### config.mk
export PLATFORM = asap7
export DESIGN_NAME = seq1011_frame_tx_flat
export DESIGN_NICKNAME = d
export VERILOG_FILES = /design/src/rtl/seq1011_pkg.sv /design/src/rtl/seq1011_frame_tx_if.sv /design/src/rtl/seq1011_tx_stuff.sv /design/src/rtl/seq1011_frame_tx.sv /design/src/flat_wrapper.sv
export SDC_FILE = /design/constraint.sdc
export NUM_CORES = 1
export LEC_CHECK = 0
export ABC_AREA = 1
export BUFFER_PORTS_ARGS = -buffer_cell BUFx3_ASAP7_75t_R
export CAP_MARGIN = 20
export CORE_AREA = 1 1 7.9 8.1
export CORNER = BC
export DETAILED_ROUTE_END_ITERATION = 10
export DIE_AREA = 0 0 8.9 9.1
export GPL_TIMING_DRIVEN = 0
export MAX_ROUTING_LAYER = M5
export SETUP_SLACK_MARGIN = 15.0
export SLEW_MARGIN = 20
export SYNTH_ARGS = -nofsm -noshare
export SYNTH_HDL_FRONTEND = slang
export SYNTH_SLANG_ARGS = --single-unit
### constraint.sdc
# times in ps, capacitances in fF
create_clock -name clk -period 510 [get_ports clk]
set_clock_uncertainty 10 [all_clocks]
set_input_delay 102 -clock clk [delete_from_list [all_inputs] [get_ports clk]]
set_output_delay 102 -clock clk [all_outputs]
set_load 10 [all_outputs]
### src/rtl/seq1011_pkg.sv
// rtl/seq1011_pkg.sv - shared constants and state type for the 1011 framing link
//
// Purpose: one place for the sync word and framing constants, so the
// transmitter and the detector agree on them.
// Contents: SYNC_WORD, SYNC_LEN, HIST_INIT, tx_state_e, sync_bit().
package seq1011_pkg;

    localparam logic [3:0] SYNC_WORD = 4'b1011;
    localparam int         SYNC_LEN  = 4;
    // The last three sync bits. After a sync word, the history register
    // holds this value.
    localparam logic [2:0] HIST_INIT = 3'b011;

    typedef enum logic [1:0] {
        IDLE    = 2'd0,
        SYNC    = 2'd1,
        PAYLOAD = 2'd2,
        GUARD   = 2'd3
    } tx_state_e;

    // Returns sync bit number idx. Bits are numbered from 0 and sent MSB first.
    function automatic logic sync_bit(input logic [1:0] idx);
        sync_bit = SYNC_WORD[2'd3 - idx];
    endfunction

endpackage

### src/rtl/seq1011_frame_tx_if.sv
// rtl/seq1011_frame_tx_if.sv - payload handshake and serial line bundle for seq1011_frame_tx
//
// Purpose: groups the signals of the payload word handshake with the serial
// frame outputs.
// Signals: s_valid, s_ready, s_data[PAYLOAD_W], dout, busy, frame_done.
// Modports: master (the source of payload words), slave (the transmitter).
interface seq1011_frame_tx_if #(
    parameter int PAYLOAD_W = 8
);
    logic                 s_valid;
    logic                 s_ready;
    logic [PAYLOAD_W-1:0] s_data;
    logic                 dout;
    logic                 busy;
    logic                 frame_done;

    modport master (
        output s_valid, s_data,
        input  s_ready, dout, busy, frame_done
    );

    modport slave (
        input  s_valid, s_data,
        output s_ready, dout, busy, frame_done
    );
endinterface

### src/rtl/seq1011_tx_stuff.sv
// rtl/seq1011_tx_stuff.sv - history of the last three bits and the stuff decision
//
// Purpose: keeps the last three bits sent on the line. It raises stuff_now
// when those bits are 101, because one more 1 after them would form 1011.
// The module is compiled only when SEQ1011_TX_STUFF_EN is defined.
// Ports: clk, rst (synchronous, active-high), load_init (load HIST_INIT),
//        shift_en/bit_in (shift one sent bit in), stuff_now (out).
`ifdef SEQ1011_TX_STUFF_EN
module seq1011_tx_stuff
    import seq1011_pkg::*;
(
    input  logic clk,
    input  logic rst,
    input  logic load_init,
    input  logic shift_en,
    input  logic bit_in,
    output logic stuff_now
);

    logic [2:0] hist;

    always_ff @(posedge clk) begin
        if (rst) begin
            hist <= 3'b000;
        end else if (load_init) begin
            hist <= HIST_INIT;
        end else if (shift_en) begin
            hist <= {hist[1:0], bit_in};
        end
    end

    // History matches the first three sync bits (101). Sending a 0 now
    // breaks up any 1011 that could form outside the sync word.
    assign stuff_now = (hist == SYNC_WORD[3:1]);

endmodule
`endif

### src/rtl/seq1011_frame_tx.sv
// rtl/seq1011_frame_tx.sv - serial frame transmitter: sync 1011, stuffed payload, guard 0
//
// Purpose: accepts one PAYLOAD_W-bit word per frame. It sends the sync word
// 1011, then the payload MSB first, then one guard 0. With
// SEQ1011_TX_STUFF_EN defined, a 0 is inserted whenever the last three
// bits sent are 101, so 1011 appears only in the sync word. Without the
// macro, the payload is sent raw.
// Ports: clk, rst (synchronous, active-high),
//        bus (seq1011_frame_tx_if.slave): s_valid/s_ready/s_data in,
//        dout (registered serial line), busy, frame_done (pulse on the guard bit).
module seq1011_frame_tx
    import seq1011_pkg::*;
#(
    parameter int PAYLOAD_W = 8
) (
    input  logic               clk,
    input  logic               rst,
    seq1011_frame_tx_if.slave  bus
);

    localparam int                CNT_W    = $clog2(PAYLOAD_W + 1);
    localparam logic [CNT_W-1:0]  LAST_CNT = CNT_W'(PAYLOAD_W);

    // 'state' is the phase of the bit that dout is carrying now.
    tx_state_e            state;
    logic [PAYLOAD_W-1:0] shreg;
    logic [CNT_W-1:0]     bit_cnt;   // payload bits consumed; stuffed bits are not counted
    logic [2:0]           sync_cnt;  // sync bits already sent
    logic                 dout_q;
    logic                 busy_q;
    logic                 done_q;

    logic                 s_ready;
    logic                 xfer;
    logic                 emit;
    logic                 stuff_now;
    logic                 next_bit;

    assign s_ready = !rst && (state == IDLE || state == GUARD);
    assign xfer    = bus.s_valid && s_ready;

    // emit is high at every edge that puts a payload slot on the line. A
    // payload slot is either a payload bit or a stuffed 0. The first slot
    // follows the fourth sync bit.
    assign emit = (state == SYNC && sync_cnt == 3'(SYNC_LEN)) ||
                  (state == PAYLOAD && bit_cnt != LAST_CNT);

    assign next_bit = stuff_now ? 1'b0 : shreg[PAYLOAD_W-1];

`ifdef SEQ1011_TX_STUFF_EN
    logic load_init;

    // The history is loaded while the last sync bit is sent. The first
    // payload decision then sees HIST_INIT.
    assign load_init = (state == SYNC) && (sync_cnt == 3'(SYNC_LEN - 1));

    seq1011_tx_stuff u_stuff (
        .clk       (clk),
        .rst       (rst),
        .load_init (load_init),
        .shift_en  (emit),
        .bit_in    (next_bit),
        .stuff_now (stuff_now)
    );
`else
    assign stuff_now = 1'b0;
`endif

    always_ff @(posedge clk) begin
        if (rst) begin
            state    <= IDLE;
            shreg    <= '0;
            bit_cnt  <= '0;
            sync_cnt <= '0;
            dout_q   <= 1'b0;
            busy_q   <= 1'b0;
            done_q   <= 1'b0;
        end else begin
            done_q <= 1'b0;
            case (state)
                IDLE, GUARD: begin
                    // A word accepted during the guard cycle starts the next
                    // sync word straight away, with no idle gap.
                    if (xfer) begin
                        shreg    <= bus.s_data;
                        bit_cnt  <= '0;
                        sync_cnt <= 3'd1;
                        dout_q   <= SYNC_WORD[3];
                        busy_q   <= 1'b1;
                        state    <= SYNC;
                    end else begin
                        dout_q <= 1'b0;
                        busy_q <= 1'b0;
                        state  <= IDLE;
                    end
                end
                SYNC: begin
                    if (sync_cnt != 3'(SYNC_LEN)) begin
                        dout_q   <= sync_bit(sync_cnt[1:0]);
                        sync_cnt <= sync_cnt + 3'd1;
                    end else begin
                        state <= PAYLOAD;
                    end
                end
                PAYLOAD: begin
                    if (bit_cnt == LAST_CNT) begin
                        dout_q <= 1'b0;
                        done_q <= 1'b1;
                        state  <= GUARD;
                    end
                end
                default: begin
                    state <= IDLE;
                end
            endcase

            if (emit) begin
                dout_q <= next_bit;
                if (!stuff_now) begin
                    shreg   <= shreg << 1;
                    bit_cnt <= bit_cnt + CNT_W'(1);
                end
            end
        end
    end

    assign bus.s_ready    = s_ready;
    assign bus.dout       = dout_q;
    assign bus.busy       = busy_q;
    assign bus.frame_done = done_q;

endmodule

### src/flat_wrapper.sv
// flat-port wrapper written by rule: the top's interface ports become plain ports
module seq1011_frame_tx_flat import seq1011_pkg::*;
#(
    parameter int PAYLOAD_W = 8
)
  (clk, rst, bus_s_valid, bus_s_data, bus_s_ready, bus_dout, bus_busy, bus_frame_done);
  seq1011_frame_tx_if #(.PAYLOAD_W(PAYLOAD_W)) bus_i ();
  input  logic clk;
  input  logic rst;
  input wire logic [$bits(bus_i.s_valid)-1:0] bus_s_valid;
  input wire logic [$bits(bus_i.s_data)-1:0] bus_s_data;
  output wire logic [$bits(bus_i.s_ready)-1:0] bus_s_ready;
  output wire logic [$bits(bus_i.dout)-1:0] bus_dout;
  output wire logic [$bits(bus_i.busy)-1:0] bus_busy;
  output wire logic [$bits(bus_i.frame_done)-1:0] bus_frame_done;
  assign bus_i.s_valid = bus_s_valid;
  assign bus_i.s_data = bus_s_data;
  assign bus_s_ready = bus_i.s_ready;
  assign bus_dout = bus_i.dout;
  assign bus_busy = bus_i.busy;
  assign bus_frame_done = bus_i.frame_done;
  seq1011_frame_tx #(.PAYLOAD_W(PAYLOAD_W)) u_core (.clk(clk), .rst(rst), .bus(bus_i));
endmodule
==> results.json <==
{
  "p_switching_w": 0.0000370,
  "synth_fa_ha_area_share_pct": 0,
  "crit_required_ps": 398,
  "syn_to_final_growth_pct": 16.2,
  "final_core_util_pct": 44.5,
  "portBuffers": 13,
  "hold_path.class": "flip-flop to flip-flop",
  "startpoint_type": "primary input",
  "avgRoutedWirePerCell_um": 1.43,
  "synthSimpleGateAreaFrac_pct": 34.9,
  "worstSetupEndpointType": "primary output",
  "drv_slew": 0,
  "seq_area_frac_synth_pct": 31.6,
  "route.detailed.drc": 0,
  "fmax_ghz": 3.40,
  "finalPower_w": 0.000120,
  "p_per_area_nw_per_um2": 5610,
  "gp_congestion": 0.485,
  "layout_common_cells": "25 x INVx1, 24 x AOI21x1, 21 x NOR2x1, 20 x DFFHQNx1, 16 x BUFx3",
  "grt_max_degree": 12,
  "status": "complete, no violations",
  "grt_pass1_vias": 1243,
  "rr_worst_depth": 7,
  "swShare_pct": 30.7,
  "ir_drop_mv": 1.20,
  "die_w_um": 8.90,
  "pwr-share-seq_pct": 53.1,
  "r2r-end": "u_core.bus.dout$_SDFF_PP0_",
  "die_y_um": 9.10,
  "cts-root-buf": "BUFx2",
  "yosysWarnings": 1,
  "via_per_inst": 5.37,
  "crit_fanout": 6,
  "dr.pass1.iters": 3,
  "cpMaxStageDelayCell": "BUFx3",
  "layout-drive-gt1-share_pct": 23.4,
  "setup_violations": 0,
  "layout.nets": 179,
  "final_common_cell": "INVx1",
  "p_int_w": 0.0000832,
  "tightest_slew_ps": 81.6,
  "combinationalPowerShare_pct": 19.7,
  "synth-xor-area-share_pct": 0,
  "cts_max_path_buffers": 2,
  "finalHoldViolCount": 0,
  "hold_ws_ps": 39.1,
  "start_util_pct": 38.3,
  "gr-total-overflow": 0,
  "post-cts-setup-buffer-count": 0,
  "h-tree-depth": 1,
  "core_um2": 48.1,
  "slowest_delay_ps": 22,
  "num_io_pins": 15,
  "worst-setup-path-type": "primary input to primary output",
  "slew_headroom_pct": 74.5,
  "numClockSinks": 20,
  "hp-start": "u_core.shreg[0]$_SDFFE_PP0P_",
  "hpwl_um": 245,
  "syn_inst": 150,
  "synth_comb_area_leader": "simple AND/OR/NAND/NOR gates",
  "synth_area_leaders": "DFFHQNx1 32%, AOI21x1 15%, NOR2x1 10%, NAND3x1 8.7%, NAND2x1 6.6%",
  "cts_hold_buf": 0,
  "clkPwrFrac_pct": 27.2,
  "leakage_nw": 12.3,
  "fin_crit_sh_pct": 57.7,
  "clk_latency_ps": 35,
  "cts_buffers": 3,
  "first_iter_violations": 30,
  "arrival_ps": 182,
  "r2r_slack_ps": 322,
  "ys_ff_latch": 20,
  "post-route-min-period_ps": 294,
  "whs_endpoint": "u_core.shreg[0]$_SDFFE_PP0P_",
  "cts_tree": "done",
  "drt-total-wl_um": 314,
  "diodes": 0,
  "max-cap-violations": 0,
  "grt_pass1_wl_um": 527,
  "via_count": 1175,
  "startpoint": "rst",
  "post_cts_resized": 0,
  "grt_setup_unrepaired": "false",
  "die_area_um2": 81.0,
  "track_usage_pct": 6.71,
  "path_cells": "BUFx3, AOI21x1, AND2x2, BUFx3",
  "crit_path_frequent_cell": "BUFx3",
  "fillers": 260,
  "clk_pin_slew_ps": 27,
  "final_antenna_net_count": 0,
  "syn_avg_cell_area_um2": 0.123,
  "synth_compound_area_share_pct": 23.7,
  "ys_types": 23,
  "setup_tns_ps": 0,
  "synth_top_area_share_pct": 31.6,
  "placementRows": 26,
  "syn-num-nets": 161,
  "holdPathStages": 2,
  "yosys.area.top_type": "DFFHQNx1",
  "reg2reg_from": "u_core.state[0]$_SDFFE_PP0P_",
  "synth.cell_area_um2": 18.4
}
-- area by class of cell --
type	count	area, um^2	share of cell area, %
Multi-Input combinational cell	97	10.8	50.4
Buffer	5	0.481	2.25
Clock buffer	4	0.335	1.57
Sequential cell	20	5.83	27.2
Inverter	28	1.31	6.13
Tap cell	52	1.52	7.08
Timing Repair Buffer	13	1.14	5.31
-- power by group through the flow --
| stage | clock network, W | registers [W] | logic [W] |
|---|---|---|---|
| CTS | 0.0000327 | 0.0000639 | 0.0000238 |
| floorplan | 0 | 0.0000660 | 0.0000188 |
| detailed placement | 0 | 0.0000662 | 0.0000237 |
| finish | 0.0000326 | 0.0000639 | 0.0000237 |
| global route | 0.0000337 | 0.0000641 | 0.0000246 |
| global placement | 0 | 0.0000662 | 0.0000236 |
-- flip-flops by register name (all words and copies together), names as in the netlist --
signal and flops:
u_core.sync_cnt 3, u_core.shreg 8, u_core.bus.frame_done 1, u_core.state 2
u_core.bus.busy 1, u_core.bus.dout 1, u_core.bit_cnt 4
-- cell usage after synthesis --
| master | number |
|---|---|
| INVx3 | 1 |
| BUFx2 | 1 |
| INVx4 | 1 |
| INVx1 | 25 |
| NOR2x2 | 4 |
| AND4x1 | 1 |
| NAND3x1 | 10 |
| NOR2x1 | 21 |
| AO21x1 | 6 |
| AOI211x1 | 1 |
| OA21x2 | 4 |
| AOI21x1 | 24 |
| NAND3x2 | 1 |
| OAI21x1 | 4 |
| NAND2x2 | 2 |
| BUFx6f | 1 |
| NAND2x1 | 14 |
| AND2x4 | 1 |
| BUFx3 | 3 |
| INVx2 | 1 |
| AND3x1 | 2 |
| DFFHQNx1 | 20 |
| AND2x2 | 2 |
-- how the worst max path moves through the flow --
stage,cells past startpoint,slack (ps),endpoint
6_report,4,216,bus_s_ready
5_1_grt,4,213,bus_s_ready
4_1_cts,4,216,bus_s_ready
3_5_place_dp,4,216,bus_s_ready
3_3_place_gp,4,216,bus_s_ready
2_1_floorplan,3,230,bus_s_ready
-- layer usage --
metal / vias up / routed length [um] / GRT usage, %
M7: - / 0 / -
M6: 0 / 0 / -
M5: 0 / 18 / 2.27
M4: 17 / 8 / 1.03
M3: 32 / 163 / 11.3
M2: 622 / 124 / 10.3
M1: 504 / - / -
-- cells by family (layout without fill, tap and decap cells) --
logic type             count (synthesis)  in the layout
AND/OR/NAND/NOR                       58             58
AO/OA/AOI/OAI                         39             39
buffers and inverters                 33             50
flip-flops                            20             20
-- worst max-delay path: cells and delay by family --
kind,cells,cell delay [ps]
buffers and inverters,2,37
AND/OR/NAND/NOR,1,21
AO/OA/AOI/OAI,1,20
-- stage by stage --
stage / instances / instance area, um^2 / worst slack (ps)
global placement: 215 / 21.1 / 216
CTS: 219 / 21.4 / 216
floorplan: 150 / 18.4 / 230
finish: 219 / 21.4 / 216
global route: 219 / 21.4 / 213
detailed placement: 215 / 21.1 / 216
Power figures use the tool's default switching activity.
